Note: the PDK is modified. The flow below ran on ASAP7 with modified .lib files, in which the cells' delays, pin capacitances and power were randomly rescaled. The results are therefore not those of the original ASAP7. The other PDK files (.lef, .gds, wire RC) are unchanged.

$ cat src/rtl/ls_pkg.sv
// Shared types and widths for the load/store memory responder.
package ls_pkg;

  localparam int unsigned LS_ADDR_W = 25;
  localparam int unsigned LS_DATA_W = 8;
  localparam int unsigned TAG_W     = 5;

  typedef struct packed {
    logic [LS_ADDR_W-1:0] addr;
    logic [LS_DATA_W-1:0] data;
    logic                 r_nw;
    logic [TAG_W-1:0]     tag;
  } ls_req_t;

  typedef enum logic [1:0] {
    IDLE,
    REQ,
    RESP
  } ls_state_t;

endpackage

$ cat src/rtl/ls_req_fifo.sv
// Synchronous FIFO of LS requests with a combinational head-of-queue view.
module ls_req_fifo
  import ls_pkg::*;
#(
  parameter int unsigned DEPTH = 4
) (
  input  logic    clk,
  input  logic    rst,
  input  logic    push,
  input  logic    pop,
  input  ls_req_t din,
  output ls_req_t head,
  output logic    full,
  output logic    empty
);

  localparam int unsigned PTR_W = $clog2(DEPTH);

  ls_req_t          mem [DEPTH];
  logic [PTR_W-1:0] wr_ptr;
  logic [PTR_W-1:0] rd_ptr;
  logic [PTR_W:0]   count;
  logic             do_push;
  logic             do_pop;

  // Overflow/underflow requests are dropped so the pointers can never skew.
  assign do_push = push && !full;
  assign do_pop  = pop && !empty;

  assign full  = (count == (PTR_W+1)'(DEPTH));
  assign empty = (count == '0);
  assign head  = mem[rd_ptr];

  always_ff @(posedge clk) begin
    if (do_push) begin
      mem[wr_ptr] <= din;
    end
  end

  always_ff @(posedge clk) begin
    if (rst) begin
      wr_ptr <= '0;
      rd_ptr <= '0;
      count  <= '0;
    end else begin
      if (do_push) begin
        wr_ptr <= wr_ptr + PTR_W'(1);
      end
      if (do_pop) begin
        rd_ptr <= rd_ptr + PTR_W'(1);
      end
      unique case ({do_push, do_pop})
        2'b10:   count <= count + (PTR_W+1)'(1);
        2'b01:   count <= count - (PTR_W+1)'(1);
        default: count <= count;
      endcase
    end
  end

endmodule

$ cat src/rtl/ls_mem_responder.sv
// Queues Execute-stage LS requests and runs them one at a time on the byte-wide
// memory bus with a req/ack handshake and timeout; loads return to writeback.
module ls_mem_responder
  import ls_pkg::*;
#(
  parameter int unsigned DEPTH       = 4,
  parameter int unsigned TIMEOUT_CYC = 64
) (
  input  logic                   clk,
  input  logic                   rst,
  input  logic                   ls_valid,
  output logic                   ls_ready,
  input  logic [LS_ADDR_W-1:0]   LS_addr,
  input  logic [LS_DATA_W-1:0]   LS_data,
  input  logic                   LS_R_nW,
  input  logic [TAG_W-1:0]       LS_Rd_tag,
  output logic                   mem_req,
  output logic [LS_ADDR_W-1:0]   mem_addr,
  output logic [LS_DATA_W-1:0]   mem_wdata,
  output logic                   mem_we,
  input  logic                   mem_ack,
  input  logic [LS_DATA_W-1:0]   mem_rdata,
  output logic                   wb_valid,
  input  logic                   wb_ready,
  output logic [2*LS_DATA_W-1:0] wb_data,
  output logic [TAG_W-1:0]       wb_tag,
  output logic                   bus_err
);

  localparam int unsigned TMR_W = $clog2(TIMEOUT_CYC);

  ls_state_t        state;
  ls_state_t        state_nxt;
  ls_req_t          push_req;
  ls_req_t          head;
  logic             full;
  logic             empty;
  logic             push;
  logic             pop;
  logic             timeout;
  logic             rd_done;
  logic             live;
  logic             timer_last;
  logic [TMR_W-1:0] timer;
  logic [TAG_W-1:0] cur_tag;

  assign push_req = '{addr: LS_addr, data: LS_data, r_nw: LS_R_nW, tag: LS_Rd_tag};

  // live holds ls_ready low through reset and for the first cycle after it.
  assign ls_ready   = live && !full;
  assign push       = ls_valid && ls_ready;
  assign mem_req    = (state == REQ);
  assign wb_valid   = (state == RESP);
  assign timer_last = (timer == TMR_W'(TIMEOUT_CYC - 1));

  ls_req_fifo #(
    .DEPTH(DEPTH)
  ) u_fifo (
    .clk  (clk),
    .rst  (rst),
    .push (push),
    .pop  (pop),
    .din  (push_req),
    .head (head),
    .full (full),
    .empty(empty)
  );

  always_ff @(posedge clk) begin
    if (rst) begin
      state <= IDLE;
    end else begin
      state <= state_nxt;
    end
  end

  always_comb begin
    state_nxt = state;
    pop       = 1'b0;
    timeout   = 1'b0;
    rd_done   = 1'b0;
    unique case (state)
      IDLE: begin
        if (!empty) begin
          pop       = 1'b1;
          state_nxt = REQ;
        end
      end
      REQ: begin
        // An ack arriving on the last timer cycle completes normally.
        if (mem_ack || timer_last) begin
          timeout   = !mem_ack;
          rd_done   = !mem_we;
          state_nxt = mem_we ? IDLE : RESP;
        end
      end
      RESP: begin
        if (wb_ready) begin
          state_nxt = IDLE;
        end
      end
      default: state_nxt = IDLE;
    endcase
  end

  always_ff @(posedge clk) begin
    if (rst) begin
      live      <= 1'b0;
      bus_err   <= 1'b0;
      mem_addr  <= '0;
      mem_wdata <= '0;
      mem_we    <= 1'b0;
      cur_tag   <= '0;
      timer     <= '0;
      wb_data   <= '0;
      wb_tag    <= '0;
    end else begin
      live    <= 1'b1;
      bus_err <= timeout;
      if (pop) begin
        mem_addr  <= head.addr;
        mem_wdata <= head.data;
        mem_we    <= !head.r_nw;
        cur_tag   <= head.tag;
        timer     <= '0;
      end else if (state == REQ) begin
        timer <= timer + TMR_W'(1);
      end
      if (rd_done) begin
        wb_data <= mem_ack ? {{LS_DATA_W{1'b0}}, mem_rdata} : '0;
        wb_tag  <= cur_tag;
      end
    end
  end

endmodule

$ cat config.mk
export PLATFORM = asap7
export DESIGN_NAME = ls_mem_responder
export DESIGN_NICKNAME = d
export VERILOG_FILES = /design/src/rtl/ls_pkg.sv /design/src/rtl/ls_req_fifo.sv /design/src/rtl/ls_mem_responder.sv
export SDC_FILE = /design/constraint.sdc
export NUM_CORES = 1
export LEC_CHECK = 0
export BUFFER_PORTS_ARGS = -buffer_cell BUFx2_ASAP7_75t_R
export CORE_AREA = 1.2 1.2 16.9 17.1
export CORNER = TC
export CTS_BUF_LIST = BUFx16f_ASAP7_75t_R
export DETAILED_ROUTE_END_ITERATION = 7
export DIE_AREA = 0 0 18.1 18.3
export PLACE_DENSITY = 0.78
export SYNTH_ARGS = -nofsm -noshare
export SYNTH_HDL_FRONTEND = slang
export SYNTH_SLANG_ARGS = --single-unit
export TC_NLDM_LIB_FILES = /design/modified/asap7sc7p5t_AO_RVT_TT_nldm_211120.lib /design/modified/asap7sc7p5t_INVBUF_RVT_TT_nldm_220122.lib /design/modified/asap7sc7p5t_OA_RVT_TT_nldm_211120.lib /design/modified/asap7sc7p5t_SIMPLE_RVT_TT_nldm_211120.lib /design/modified/asap7sc7p5t_SEQ_RVT_TT_nldm_220123.lib
$ cat constraint.sdc
# times in ps, capacitances in fF
create_clock -name clk -period 290 [get_ports clk]
set_clock_uncertainty 5 [all_clocks]
set_input_delay 14.5 -clock clk [delete_from_list [all_inputs] [get_ports clk]]
set_output_delay 14.5 -clock clk [all_outputs]
set_load 1 [all_outputs]
$ cat asap7_excerpts/config.mk
# Some lines of asap7/config.mk
# The design's config.mk overrides what is set with ?=.
export DONT_USE_CELLS          = *x1p*_ASAP7* *xp*_ASAP7*
export DONT_USE_CELLS          += SDF* ICG*
export IO_PLACER_H             ?= M4
export IO_PLACER_V             ?= M5
export PLACE_DENSITY ?= 0.60
export MIN_ROUTING_LAYER       ?= M2
export MIN_CLK_ROUTING_LAYER   ?= M4
export MAX_ROUTING_LAYER       ?= M7
$ cat asap7_excerpts/tech.lef
# Some lines of asap7/lef/asap7_tech_1x_201209.lef
LAYER M1
  TYPE ROUTING ;
  DIRECTION VERTICAL ;
  PITCH 0.036 ;
  WIDTH 0.018 ;
END M1
LAYER M2
  TYPE ROUTING ;
  DIRECTION HORIZONTAL ;
  WIDTH 0.018 ;
  PITCH 0.045 0.036 ;
END M2
LAYER M3
  TYPE ROUTING ;
  DIRECTION VERTICAL ;
  PITCH 0.036 ;
  WIDTH 0.018 ;
END M3
LAYER M4
  TYPE ROUTING ;
  DIRECTION HORIZONTAL ;
  PITCH 0.048 ;
  WIDTH 0.024 ;
END M4
LAYER M5
  TYPE ROUTING ;
  DIRECTION VERTICAL ;
  PITCH 0.048 ;
  WIDTH 0.024 ;
END M5
LAYER M6
  TYPE ROUTING ;
  DIRECTION HORIZONTAL ;
  PITCH 0.064 ;
  WIDTH 0.032 ;
END M6
LAYER M7
  TYPE ROUTING ;
  DIRECTION VERTICAL ;
  PITCH 0.064 ;
  WIDTH 0.032 ;
  TYPE ROUTING ;
  DIRECTION VERTICAL ;
END M7
# Some lines of asap7/lef/asap7sc7p5t_28_R_1x_220121a.lef
SITE asap7sc7p5t
  CLASS CORE ;
  SIZE 0.054 BY 0.270 ;
END asap7sc7p5t
$ cat asap7_excerpts/setRC.tcl
# Some lines of asap7/setRC.tcl
# kohm/um and fF/um, for estimates until the routed wires are extracted.
set_layer_rc -layer M2 -resistance 4.62311E-02 -capacitance 1.84542E-01
set_layer_rc -layer M3 -resistance 3.63251E-02 -capacitance 1.53955E-01
set_layer_rc -layer M4 -resistance 2.03083E-02 -capacitance 1.89434E-01
set_layer_rc -layer M5 -resistance 1.93005E-02 -capacitance 1.71593E-01
set_layer_rc -layer M6 -resistance 1.18619E-02 -capacitance 1.76146E-01
set_layer_rc -layer M7 -resistance 1.25311E-02 -capacitance 1.47030E-01
set_wire_rc -signal -resistance 3.23151E-02 -capacitance 1.73323E-01
set_wire_rc -clock -resistance 5.13971E-02 -capacitance 1.44549E-01
$ cat asap7_excerpts/modified/cells.lib
/* modified .lib (not the original values) */
/* Excerpt of the modified library that the flow read. It holds, for a selection of cell families,
   the type with the most instances after synthesis (run 1). It also covers part of the worst setup
   path after synthesis (run 1). Delay tables are given for some arcs of that path, cut to the rows
   and columns near its slews and loads. Further tables are examples, with their first few index
   points only. Units and nominal conditions, the same in each file, are given once. Everything else
   is left out. */
/* /design/modified/asap7sc7p5t_AO_RVT_TT_nldm_211120.lib (modified) */
library (asap7sc7p5t_AO_RVT_TT_nldm_211120) {
  delay_model : table_lookup;
  capacitive_load_unit (1,ff);
  leakage_power_unit : "1pW";
  time_unit : "1ps";
  voltage_unit : "1V";
  nom_voltage : 0.7;
  lu_table_template (delay_template_7x7_x1) {
    variable_1 : input_net_transition;
    variable_2 : total_output_net_capacitance;
  }
  power_lut_template (power_template_7x7_x1) {
    variable_1 : input_transition_time;
    variable_2 : total_output_net_capacitance;
  }
  cell (AO21x1_ASAP7_75t_R) {
    area : 0.08748;
    leakage_power () {
      value : 55.8132;
    }
    pin (Y) {
      direction : output;
      function : "(A1 * A2) + (B)";
      timing () {
        related_pin : "A2";
        timing_sense : positive_unate;
        timing_type : combinational;
        cell_rise (delay_template_7x7_x1) {
          index_1 ("5, 10, 20");
          index_2 ("0.72, 1.44");
          values ( \
            "16.4677, 19.703", \
            "17.9626, 21.1913", \
            "20.7986, 24.0156" \
          );
        }
      }
      internal_power () {
        related_pin : "B";
        when : "(!A1 * !A2)";
        rise_power (power_template_7x7_x1) {
          index_1 ("5, 10, 20");
          index_2 ("0.72, 1.44, 2.88");
          values ( \
            "0.163737, 0.170304, 0.175681", \
            "0.156997, 0.163194, 0.168768", \
            "0.150394, 0.155617, 0.162651" \
          );
        }
      }
    }
    pin (A1) {
      direction : input;
      capacitance : 0.722832;
      rise_capacitance : 0.722832;
      fall_capacitance : 0.711723;
    }
    pin (A2) {
      direction : input;
      capacitance : 0.741026;
      rise_capacitance : 0.741026;
      fall_capacitance : 0.740493;
    }
    pin (B) {
      direction : input;
      capacitance : 0.741958;
      rise_capacitance : 0.733863;
      fall_capacitance : 0.741958;
    }
  }
}
/* /design/modified/asap7sc7p5t_INVBUF_RVT_TT_nldm_220122.lib (modified) */
library (asap7sc7p5t_INVBUF_RVT_TT_nldm_211120) {
  lu_table_template (delay_template_7x7_x1) {
    variable_1 : input_net_transition;
    variable_2 : total_output_net_capacitance;
  }
  cell (BUFx2_ASAP7_75t_R) {
    area : 0.0729;
    leakage_power () {
      value : 80.4913;
    }
    pin (Y) {
      direction : output;
      function : "A";
    }
    pin (A) {
      direction : input;
      capacitance : 0.705248;
      rise_capacitance : 0.705248;
      fall_capacitance : 0.705184;
    }
  }
  cell (BUFx3_ASAP7_75t_R) {
    area : 0.08748;
    pin (Y) {
      direction : output;
      function : "A";
      timing () {
        related_pin : "A";
        timing_sense : positive_unate;
        timing_type : combinational;
        cell_rise (delay_template_7x7_x1) {
          index_1 ("5, 10");
          index_2 ("2.88, 5.76, 11.52");
          values ( \
            "17.743, 21.9643, 29.8402", \
            "19.5031, 23.7218, 31.6066" \
          );
        }
      }
    }
    pin (A) {
      direction : input;
      capacitance : 0.831059;
      rise_capacitance : 0.831059;
      fall_capacitance : 0.831027;
    }
  }
  cell (INVx1_ASAP7_75t_R) {
    area : 0.04374;
    leakage_power () {
      value : 30.6953;
    }
    pin (Y) {
      direction : output;
      function : "!A";
      timing () {
        related_pin : "A";
        timing_sense : negative_unate;
        timing_type : combinational;
        cell_rise (delay_template_7x7_x1) {
          index_1 ("40, 80");
          index_2 ("1.44, 2.88, 5.76");
          values ( \
            "23.5964, 32.1892, 45.5566", \
            "32.0606, 44.1644, 61.9243" \
          );
        }
      }
    }
    pin (A) {
      direction : input;
      capacitance : 0.644725;
      rise_capacitance : 0.644725;
      fall_capacitance : 0.644433;
    }
  }
}
/* /design/modified/asap7sc7p5t_OA_RVT_TT_nldm_211120.lib (modified) */
library (asap7sc7p5t_OA_RVT_TT_nldm_211120) {
  lu_table_template (delay_template_7x7_x1) {
    variable_1 : input_net_transition;
    variable_2 : total_output_net_capacitance;
  }
  power_lut_template (power_template_7x7_x1) {
    variable_1 : input_transition_time;
    variable_2 : total_output_net_capacitance;
  }
  cell (OA21x2_ASAP7_75t_R) {
    area : 0.10206;
    leakage_power () {
      value : 144.036;
    }
    pin (Y) {
      direction : output;
      function : "(A1 * B) + (A2 * B)";
      timing () {
        related_pin : "A1";
        timing_sense : positive_unate;
        timing_type : combinational;
        cell_rise (delay_template_7x7_x1) {
          index_1 ("5, 10, 20");
          index_2 ("1.44, 2.88");
          values ( \
            "14.7244, 17.2989", \
            "15.7861, 18.3588", \
            "18.097, 20.6306" \
          );
        }
      }
      internal_power () {
        related_pin : "B";
        when : "(!A1 * A2)";
        rise_power (power_template_7x7_x1) {
          index_1 ("5, 10");
          index_2 ("1.44, 2.88");
          values ( \
            "0.183646, 0.192521", \
            "0.179731, 0.188338" \
          );
        }
      }
    }
    pin (A1) {
      direction : input;
      capacitance : 0.63234;
      rise_capacitance : 0.623745;
      fall_capacitance : 0.63234;
    }
    pin (A2) {
      direction : input;
      capacitance : 0.666776;
      rise_capacitance : 0.665673;
      fall_capacitance : 0.666776;
    }
    pin (B) {
      direction : input;
      capacitance : 0.652826;
      rise_capacitance : 0.652826;
      fall_capacitance : 0.644227;
    }
  }
}
/* /design/modified/asap7sc7p5t_SIMPLE_RVT_TT_nldm_211120.lib (modified) */
library (asap7sc7p5t_SIMPLE_RVT_TT_nldm_211120) {
  lu_table_template (delay_template_7x7_x1) {
    variable_1 : input_net_transition;
    variable_2 : total_output_net_capacitance;
  }
  cell (AND2x2_ASAP7_75t_R) {
    area : 0.08748;
    leakage_power () {
      value : 89.8716;
    }
    pin (Y) {
      direction : output;
      function : "(A * B)";
    }
    pin (A) {
      direction : input;
      capacitance : 0.512326;
      rise_capacitance : 0.512326;
      fall_capacitance : 0.498309;
    }
    pin (B) {
      direction : input;
      capacitance : 0.557901;
      rise_capacitance : 0.557586;
      fall_capacitance : 0.557901;
    }
  }
  cell (AND3x1_ASAP7_75t_R) {
    area : 0.08748;
    pin (Y) {
      direction : output;
      function : "(A * B * C)";
      timing () {
        related_pin : "A";
        timing_sense : positive_unate;
        timing_type : combinational;
        cell_rise (delay_template_7x7_x1) {
          index_1 ("40, 80");
          index_2 ("0.72, 1.44, 2.88");
          values ( \
            "20.4191, 22.9477, 27.2635", \
            "24.7678, 27.3016, 31.6527" \
          );
        }
      }
    }
    pin (A) {
      direction : input;
      capacitance : 0.62514;
      rise_capacitance : 0.624448;
      fall_capacitance : 0.62514;
    }
    pin (B) {
      direction : input;
      capacitance : 0.586196;
      rise_capacitance : 0.586196;
      fall_capacitance : 0.573567;
    }
    pin (C) {
      direction : input;
      capacitance : 0.585427;
      rise_capacitance : 0.585427;
      fall_capacitance : 0.571634;
    }
  }
  cell (NAND2x1_ASAP7_75t_R) {
    area : 0.08748;
    leakage_power () {
      value : 41.056;
    }
    pin (Y) {
      direction : output;
      function : "(!A) + (!B)";
      timing () {
        related_pin : "A";
        timing_sense : negative_unate;
        timing_type : combinational;
        cell_rise (delay_template_7x7_x1) {
          index_1 ("5, 10, 20");
          index_2 ("0.72, 1.44, 2.88");
          values ( \
            "10.9997, 14.1418, 20.2702", \
            "12.818, 16.0632, 22.1712", \
            "16.6957, 19.8798, 26.0634" \
          );
        }
      }
    }
    pin (A) {
      direction : input;
      capacitance : 1.0793;
      rise_capacitance : 1.0793;
      fall_capacitance : 1.03983;
    }
    pin (B) {
      direction : input;
      capacitance : 1.07946;
      rise_capacitance : 1.07784;
      fall_capacitance : 1.07946;
    }
  }
  cell (NOR2x1_ASAP7_75t_R) {
    area : 0.08748;
    leakage_power () {
      value : 68.9328;
    }
    pin (Y) {
      direction : output;
      function : "(!A * !B)";
      timing () {
        related_pin : "A";
        timing_sense : negative_unate;
        timing_type : combinational;
        cell_rise (delay_template_7x7_x1) {
          index_1 ("5, 10, 20");
          index_2 ("0.72, 1.44, 2.88");
          values ( \
            "7.12204, 9.27502, 13.5164", \
            "8.27587, 10.4459, 14.7093", \
            "10.1078, 12.5224, 16.8088" \
          );
        }
      }
    }
    pin (A) {
      direction : input;
      capacitance : 1.23167;
      rise_capacitance : 1.1854;
      fall_capacitance : 1.23167;
    }
    pin (B) {
      direction : input;
      capacitance : 1.25113;
      rise_capacitance : 1.25113;
      fall_capacitance : 1.24809;
    }
  }
  cell (OR4x1_ASAP7_75t_R) {
    area : 0.10206;
    leakage_power () {
      value : 63.0671;
    }
    pin (Y) {
      direction : output;
      function : "(A) + (B) + (C) + (D)";
      timing () {
        related_pin : "A";
        timing_sense : positive_unate;
        timing_type : combinational;
        cell_rise (delay_template_7x7_x1) {
          index_1 ("5, 10, 20");
          index_2 ("0.72, 1.44");
          values ( \
            "8.63776, 10.5998", \
            "9.7225, 11.6753", \
            "11.588, 13.542" \
          );
        }
      }
    }
    pin (A) {
      direction : input;
      capacitance : 0.548481;
      rise_capacitance : 0.548481;
      fall_capacitance : 0.545098;
    }
    pin (B) {
      direction : input;
      capacitance : 0.507707;
      rise_capacitance : 0.497788;
      fall_capacitance : 0.507707;
    }
    pin (C) {
      direction : input;
      capacitance : 0.503955;
      rise_capacitance : 0.494067;
      fall_capacitance : 0.503955;
    }
    pin (D) {
      direction : input;
      capacitance : 0.521853;
      rise_capacitance : 0.510409;
      fall_capacitance : 0.521853;
    }
  }
  cell (TIELOx1_ASAP7_75t_R) {
    area : 0.04374;
    leakage_power () {
      value : 1.30792;
    }
    pin (L) {
      direction : output;
      function : "0";
    }
  }
  cell (XOR2x2_ASAP7_75t_R) {
    area : 0.16038;
    leakage_power () {
      value : 172.292;
    }
    pin (Y) {
      direction : output;
      function : "(A * !B) + (!A * B)";
      timing () {
        related_pin : "A";
        timing_sense : positive_unate;
        timing_type : combinational;
        when : "!B";
        cell_rise (delay_template_7x7_x1) {
          index_1 ("5, 10");
          index_2 ("1.44, 2.88");
          values ( \
            "20.1577, 23.5763", \
            "21.2133, 24.6296" \
          );
        }
      }
    }
    pin (A) {
      direction : input;
      capacitance : 1.16946;
      rise_capacitance : 1.06572;
      fall_capacitance : 1.16946;
    }
    pin (B) {
      direction : input;
      capacitance : 1.23448;
      rise_capacitance : 1.23448;
      fall_capacitance : 1.22471;
    }
  }
}
/* /design/modified/asap7sc7p5t_SEQ_RVT_TT_nldm_220123.lib (modified) */
library (asap7sc7p5t_SEQ_RVT_TT_nldm_220123) {
  lu_table_template (delay_template_7x7) {
    variable_1 : input_net_transition;
    variable_2 : total_output_net_capacitance;
  }
  power_lut_template (passive_power_template_7x1) {
    variable_1 : input_transition_time;
  }
  cell (DFFHQNx1_ASAP7_75t_R) {
    area : 0.2916;
    leakage_power () {
      value : 105.679;
    }
    pin (QN) {
      direction : output;
      function : "IQN";
      timing () {
        related_pin : "CLK";
        timing_sense : non_unate;
        timing_type : rising_edge;
        cell_fall (delay_template_7x7) {
          index_1 ("5, 10");
          index_2 ("5.76, 11.52");
          values ( \
            "74.226, 95.6829", \
            "76.0342, 97.4858" \
          );
        }
      }
    }
    pin (CLK) {
      direction : input;
      capacitance : 0.550694;
      rise_capacitance : 0.550382;
      fall_capacitance : 0.550694;
      internal_power () {
        when : "(!D * !QN)";
        fall_power (passive_power_template_7x1) {
          index_1 ("5, 10, 20");
          values ( \
            "0.763203, 0.758639, 0.750793" \
          );
        }
      }
    }
    pin (D) {
      direction : input;
      capacitance : 0.648234;
      rise_capacitance : 0.648234;
      fall_capacitance : 0.644619;
    }
    ff (IQN,IQNN) {
      clocked_on : "CLK";
      next_state : "!D";
    }
  }
}
# results with the modified .lib
[Cells and area after synthesis (run 1), for the excerpt's cell types]
Cells by type
  DFFHQNx1: count 227, area 66.193 um^2
  AO21x1: count 161, area 14.084 um^2
  INVx1: count 138, area 6.036 um^2
  NAND2x1: count 83, area 7.261 um^2
  NOR2x1: count 80, area 6.998 um^2
  OA21x2: count 79, area 8.063 um^2
  BUFx2: count 60, area 4.374 um^2
  AND2x2: count 50, area 4.374 um^2
  BUFx3: count 16, area 1.400 um^2
  AND3x1: count 10, area 0.875 um^2
  OR4x1: count 6, area 0.612 um^2
  XOR2x2: count 3, area 0.481 um^2
  TIELOx1: count 1, area 0.044 um^2
  types not in the excerpt (19): count 174, area 22.089 um^2
  all cells: count 1088, area 142.884 um^2

[Worst setup path after synthesis (run 1), arc by arc]
No wires, ideal clock.
Launch
  kind: register -> register
  clock arrival at the launching flip-flop: 0.0 ps
Arcs
  DFFHQNx1: arc CLK->QN, edges rise->fall, slew at the input 0.0 ps, load 6.97 fF, cell delay 76.9 ps
  INVx1: arc A->Y, edges fall->rise, slew at the input 63.1 ps, load 4.22 fF, cell delay 46.5 ps
  AND3x1: arc A->Y, edges rise->rise, slew at the input 57.3 ps, load 0.83 fF, cell delay 22.7 ps
  BUFx3: arc A->Y, edges rise->rise, slew at the input 9.8 ps, load 5.49 fF, cell delay 23.3 ps
  BUFx6f: arc A->Y, edges rise->rise, slew at the input 20.2 ps, load 13.18 fF, cell delay 27.6 ps
  BUFx6f: arc A->Y, edges rise->rise, slew at the input 23.7 ps, load 7.41 fF, cell delay 24.3 ps
  AO21x1: arc A2->Y, edges rise->rise, slew at the input 15.4 ps, load 0.65 fF, cell delay 19.2 ps
At the end point
  arrival: 240.4 ps
  data required time: 264.1 ps
  setup slack: 23.7 ps

# results with the modified .lib
==> flow_metrics.py, run 1 <==
metrics = {
    "yosys": {
        "postSynthRegisterBits": 227,
        "synth_xor_area_frac": 0.00561,
        "largest_family_of_logic_cells_by_synthesized_area": "compound AO/OA/AOI/OAI gates",
        "avgSynthCellArea_um2": 0.131,
        "post_synth_fa_ha_maj_area_fraction": 0,
        "distinct_cell_type_count_of_the_synthesized_netlist": 32,
        "post_synth_instance_area_um2": 143,
        "synth.yosys.warnings": 1,
        "synth_compound_gate_area_share": 0.247,
        "ys.flop_type": "DFFHQNx1_ASAP7_75t_R",
        "synth_simple_gate_area_share": 0.184,
        "synthesis.instances": 1088,
        "synth-seq-area-share": 0.463,
        "async_reset_ff_frac": 0,
    },
    "floorplan": {
        "die-width_um": 18.1,
        "die-area_um2": 331,
        "pin_count": 111,
        "initial_utilization": 0.585,
        "height_of_the_die_um": 18.3,
        "floorplan.rows": 58,
        "core_box_area_um2": 244,
    },
    "cts": {
        "worstSkewPairLatency_ps": 72,
        "cts-buffers-inserted": 12,
        "cts_tree": "done",
        "clkTransAtPathRegs_ps": 21,
        "cts_root_buffer": "BUFx16f_ASAP7_75t_R",
        "ctsHtreeMaxLevel": 1,
        "clock_path_buffers": 3,
        "clock-sinks": 227,
    },
    "worst_setup_path": {
        "critPathRequiredTime_ps": 349,
        "critPathLaunchType": "register",
        "setup.worst_path.class": "register to register",
        "crit_path_max_incr_delay_ps": 73,
        "critPathTopFamily": "simple AND/OR/NAND/NOR gates",
        "end_kind": "register",
        "timing.critical_path.cells": "NAND2x2 > OA211x2 > AND3x1 > BUFx6f > NOR2x1 > AO21x1",
        "worst-r2r-setup-slack_ps": -6,
        "timing.critical_path.fanout_max": 46,
        "cp.buffers_inverters": 1,
        "cp_slowest_cell": "DFFHQNx1_ASAP7_75t_R",
        "worst_ep_arrival_time_ps": 355,
    },
    "detailed_routing": {
        "drt-wirelength-per-cell_um": 1.83,
        "post_drt_via_cell_ratio": 6.84,
        "first_pass_iters": 4,
        "postRouteAntennaNets": 0,
        "detailedRoute.firstIterationViolations": 226,
        "route.detailed.drc": 0,
        "dr_total_vias": 9945,
        "total_wire_length_after_detailed_routing_mm": 2.66,
    },
    "layout": {
        "fin_nets": 1385,
        "insertedDiodeCount": 0,
        "final_common_cell": "BUFx2_ASAP7_75t_R",
        "area_growth_pct": 17.2,
        "layout-drive-gt1-share": 0.394,
        "final_cell_mix": "BUFx2_ASAP7_75t_R, DFFHQNx1_ASAP7_75t_R, AO21x1_ASAP7_75t_R",
        "finish.cell_count_without_fillers": 1454,
    },
    "sta": {
        "timing.slew.headroom": 0.539,
        "timing.final.crit_share": 1.02,
        "layout_min_cycle_time_ps": 296,
        "report.final.setup_viol": 10,
        "finalWorstSetupSlack_ps": -6.05,
        "max_clock_freq_ghz": 3.38,
        "final-hold-violation-count": 0,
        "grt_setup_unrepaired": "yes",
        "finalMaxSlewViolations": 0,
        "tightestPinTransition_ps": 148,
    },
    "flow_run": {
        "max-cap-violations": 0,
    },
    "place": {
        "detailedPlacementHpwl_mm": 1.59,
        "port-buffer-count": 102,
        "gp_congestion": 0.540,
        "dpl_worst_slack_ps": 11.0,
        "place.detailed.instances": 1247,
    },
    "power_and_ir_drop": {
        "power.density_nw_per_um2": 25800,
        "leakage_nw": 85.2,
        "vdd.ir_drop.worst_mv": 16.1,
    },
    "run_status": {
        "failed_checks": "setup timing",
        "outcome": "finished with violations",
    },
    "grt": {
        "grt_first_pass_wirelength_mm": 4.36,
        "grt_use_total": 0.0957,
        "first_global_vias": 9281,
        "grt_max_degree": 69,
        "overflow": 0,
    },
    "min_path": {
        "min_path_type": "input pin to register",
    },
}
-- sequential cells by signal, indices dropped and copies added, names as in the netlist, 3 cells and up, named ones only --
signal	cells
cur_tag	5
mem_addr	25
mem_wdata	8
timer	6
u_fifo.count	3
u_fifo.mem	156
wb_data	8
wb_tag	5
-- metrics by stage --
stage | total power, W | hold slack [ps] | util | TNS (ps) | area, um^2
floorplan | 0.00325 | 11.7 | - | 0 | 143
detailed placement | 0.00345 | 35.3 | 0.610 | 0 | 149
global placement | 0.00344 | 35.4 | 0.610 | 0 | 149
finish | 0.00432 | 2.85 | 0.685 | -49.0 | 167
global route | 0.00443 | 0.706 | 0.685 | -16.1 | 167
CTS | 0.00432 | 0.282 | 0.684 | 0 | 167
-- cell families after synthesis --
logic type / Yosys count
flip-flops: 227
AO/OA/AOI/OAI: 341
XOR/XNOR: 5
other: 1
AND/OR/NAND/NOR: 285
buffers and inverters: 229
-- cell type report --
type                            count  area, um^2
Clock inverter                      6       0.408
Multi-Input combinational cell    631        62.4
Sequential cell                   227        66.3
Fill cell                        1258        76.9
Clock buffer                       13        4.17
Timing Repair Buffer              315        24.5
Inverter                          138        6.07
Tie cell                            8       0.350
Tap cell                          116        3.38
-- worst reg2reg max path, stage delays in order (launching register included) --
cell	delay (ps)
DFFHQNx1_ASAP7_75t_R	73
NAND2x2_ASAP7_75t_R	28
OA211x2_ASAP7_75t_R	34
AND3x1_ASAP7_75t_R	28
BUFx6f_ASAP7_75t_R	36
NOR2x1_ASAP7_75t_R	61
AO21x1_ASAP7_75t_R	25
-- power by group --
part           switching [W]  internal, W
Sequential          0.000171      0.00176
Combinational       0.000655     0.000896
Clock               0.000357     0.000482
Total                0.00118      0.00314
-- Yosys cell counts (9+ instances only) --
cell type	number	area share
DFFHQNx1_ASAP7_75t_R	227	0.46
AO21x1_ASAP7_75t_R	161	0.099
INVx1_ASAP7_75t_R	138	0.042
NAND2x1_ASAP7_75t_R	83	0.051
NOR2x1_ASAP7_75t_R	80	0.049
OA21x2_ASAP7_75t_R	79	0.056
BUFx2_ASAP7_75t_R	60	0.031
AND2x2_ASAP7_75t_R	50	0.031
AND4x1_ASAP7_75t_R	42	0.030
OA211x2_ASAP7_75t_R	40	0.033
OAI22x1_ASAP7_75t_R	38	0.039
BUFx3_ASAP7_75t_R	16	0.0098
AND3x1_ASAP7_75t_R	10	0.0061
BUFx6f_ASAP7_75t_R	9	0.0092
-- repair_timing --
item,4_1_cts,5_1_grt
hold endpoints to repair,174,2
setup buffers,0,2
hold buffers,185,1
endpoints found under the setup margin,0,20
resized for setup,0,3
-- final timing paths --
| check | cells after the start | end | from |
|---|---|---|---|
| max | 6 | u_fifo.mem[0][23] | u_fifo.count[1] |
| min | 4 | u_fifo.mem[0][37] | LS_addr[23] |
| max reg2reg | 6 | u_fifo.mem[0][23] | u_fifo.count[1] |
| min reg2reg | 1 | mem_addr[21] | mem_addr[21] |
-- routing by layer --
layer  track usage  routed length (um)  vias to the layer above
M3           0.195                1280                      461
M7               0                   0                        -
M4          0.0167                 237                       62
M1               -                   -                     4081
M6               0                   0                        0
M2           0.235                1070                     5341
M5          0.0185                  65                        0
Note: power is estimated with default switching activity, not from simulation.
==> run 2: changes to the inputs <==
--- a/config.mk
+++ b/config.mk
@@ -12,6 +12,7 @@
 export DETAILED_ROUTE_END_ITERATION = 7
 export DIE_AREA = 0 0 18.1 18.3
 export PLACE_DENSITY = 0.78
+export SETUP_SLACK_MARGIN = 2.0
 export SYNTH_ARGS = -nofsm -noshare
 export SYNTH_HDL_FRONTEND = slang
 export SYNTH_SLANG_ARGS = --single-unit
==> constraint.sdc (replaced) <==
# times in ps, capacitances in fF
create_clock -name clk -period 310 [get_ports clk]
set_clock_uncertainty 5 [all_clocks]
set_input_delay 15.5 -clock clk [delete_from_list [all_inputs] [get_ports clk]]
set_output_delay 15.5 -clock clk [all_outputs]
set_load 1 [all_outputs]
# results with the modified .lib
==> flow_metrics.py, run 2 (synthesis results as in run 1) <==
metrics = {
    "run_status": {
        "outcome": "finished, final reports clean",
    },
    "detailed_routing": {
        "detailedRoute.firstIterationViolations": 241,
        "total_wire_length_after_detailed_routing_mm": 2.69,
        "route.detailed.drc": 0,
        "postRouteAntennaNets": 0,
        "dr_total_vias": 10019,
        "first_pass_iters": 4,
        "drt-wirelength-per-cell_um": 1.84,
        "post_drt_via_cell_ratio": 6.86,
    },
    "worst_setup_path": {
        "end_kind": "register",
        "reg_to_reg_start": "u_fifo.count[1]",
        "critPathRequiredTime_ps": 367,
        "cp_slowest_cell": "DFFHQNx1_ASAP7_75t_R",
        "worst_ep_arrival_time_ps": 355,
        "critical_path_cell_count": 6,
        "cp.buffers_inverters": 1,
        "timing.critical_path.fanout_max": 14,
        "crit_path_max_incr_delay_ps": 76,
        "critPathLaunch": "u_fifo.count[1]",
        "timing.critical_path.to": "u_fifo.mem[1][37]",
        "worst-r2r-setup-slack_ps": 12,
        "critPathTopFamily": "simple AND/OR/NAND/NOR gates",
        "setup.worst_path.class": "register to register",
        "reg2reg_to": "u_fifo.mem[1][37]",
        "critPathLaunchType": "register",
        "timing.critical_path.cells": "NAND2x2 > OA211x2 > AND3x1 > BUFx3 > NOR2x1 > AO21x1",
        "timing.reg2reg.worst_path_depth": 6,
    },
    "layout": {
        "fillers": 1218,
        "regMostFlops": "u_fifo.mem",
        "layout-drive-gt1-share": 0.398,
        "layout_top_registers": "u_fifo.mem x156, mem_addr x25",
        "final_cell_mix": "BUFx2_ASAP7_75t_R, DFFHQNx1_ASAP7_75t_R, AO21x1_ASAP7_75t_R",
        "insertedDiodeCount": 0,
        "area_growth_pct": 17.5,
        "core_occupancy_in_the_finished_layout": 0.687,
        "fin_nets": 1391,
        "final_common_cell": "BUFx2_ASAP7_75t_R",
        "max_ffs_per_register": 156,
    },
    "sta": {
        "timing.slew.headroom": 0.539,
        "grt_setup_unrepaired": "no",
        "tightestPinTransition_ps": 147,
        "tns_ps": 0,
        "timing.final.crit_share": 0.962,
        "finalMaxSlewViolations": 0,
        "report.final.setup_viol": 0,
        "max_clock_freq_ghz": 3.35,
        "finalWorstSetupSlack_ps": 11.8,
        "hold_ws_ps": 2.09,
        "final-hold-violation-count": 0,
        "layout_min_cycle_time_ps": 298,
    },
    "min_path": {
        "min_path_type": "input pin to register",
    },
    "place": {
        "dpl_worst_slack_ps": 21.3,
        "port-buffer-count": 102,
        "detailedPlacementHpwl_mm": 1.66,
        "gp_congestion": 0.545,
    },
    "cts": {
        "ctsHtreeMaxLevel": 1,
        "cts_tree": "done",
        "clkTransAtPathRegs_ps": 26,
        "worstSkewPairLatency_ps": 74,
        "cts_root_buffer": "BUFx16f_ASAP7_75t_R",
        "clock-sinks": 227,
        "cts-buffers-inserted": 12,
        "clock_path_buffers": 3,
    },
    "power_and_ir_drop": {
        "power.density_nw_per_um2": 24100,
        "leakage_nw": 85.7,
        "vdd.ir_drop.worst_mv": 12.2,
        "post-layout-total-power_w": 0.00405,
    },
    "floorplan": {
        "die-area_um2": 331,
        "floorplan.rows": 58,
        "height_of_the_die_um": 18.3,
        "initial_utilization": 0.585,
        "core_box_area_um2": 244,
        "die-width_um": 18.1,
        "pin_count": 111,
    },
    "grt": {
        "grt_first_pass_wirelength_mm": 4.40,
        "first_global_vias": 9455,
        "grt_use_total": 0.0969,
        "overflow": 0,
        "grt_max_degree": 118,
    },
    "flow_run": {
        "max-cap-violations": 0,
    },
}
==> run 2: worst register-to-register path: stages, from the launching register on <==
cell and delay [ps]:
DFFHQNx1_ASAP7_75t_R 76, NAND2x2_ASAP7_75t_R 26, OA211x2_ASAP7_75t_R 35, AND3x1_ASAP7_75t_R 52
BUFx3_ASAP7_75t_R 54, NOR2x1_ASAP7_75t_R 14, AO21x1_ASAP7_75t_R 23
==> run 2: power breakdown <==
part | switching [W] | internal [W]
Sequential | 0.000173 | 0.00165
Combinational | 0.000601 | 0.000837
Clock | 0.000338 | 0.000454
==> run 2: worst min-delay path by stage <==
stage	startpoint	end	slack [ps]	cells past startpoint
6_report	LS_addr[13]	u_fifo.mem[0][27]	2	4
3_5_place_dp	LS_addr[5]	u_fifo.mem[3][19]	36	2
3_3_place_gp	LS_addr[4]	u_fifo.mem[3][18]	36	2
4_1_cts	LS_addr[13]	u_fifo.mem[1][27]	0.4	4
5_1_grt	LS_data[1]	u_fifo.mem[1][7]	0.5	4
2_1_floorplan	mem_ack	bus_err	13	2
==> run 2: routing by layer <==
metal  track usage  share of wire  wire length (um)
M4          0.0192          0.088               236
M3           0.202           0.49              1330
M7               0              0                 0
M5          0.0176          0.023                61
M6               0              0                 0
M2           0.231           0.39              1060
==> run 2: cell type report <==
| cell class | count | area, um^2 | area share |
|---|---|---|---|
| Clock buffer | 13 | 4.17 | 0.0248 |
| Clock inverter | 7 | 0.525 | 0.00313 |
| Inverter | 138 | 6.07 | 0.0361 |
| Multi-Input combinational cell | 631 | 62.4 | 0.372 |
| Sequential cell | 227 | 66.3 | 0.395 |
| Tap cell | 116 | 3.38 | 0.0201 |
| Tie cell | 8 | 0.350 | 0.00208 |
| Timing Repair Buffer | 321 | 24.8 | 0.147 |
==> run 2: timing repair <==
action | CTS | global route
endpoints found under the hold margin | 174 | 0
setup endpoints to repair | 0 | 1
setup buffers | 0 | 5
gates resized for setup | 0 | 1
hold buffers | 186 | 0
==> run 2: per-stage QoR <==
step                area, um^2  cells
floorplan                  143   1095
global placement           149   1250
detailed placement         149   1250
CTS                        167   1456
global route               168   1461
finish                     168   1461
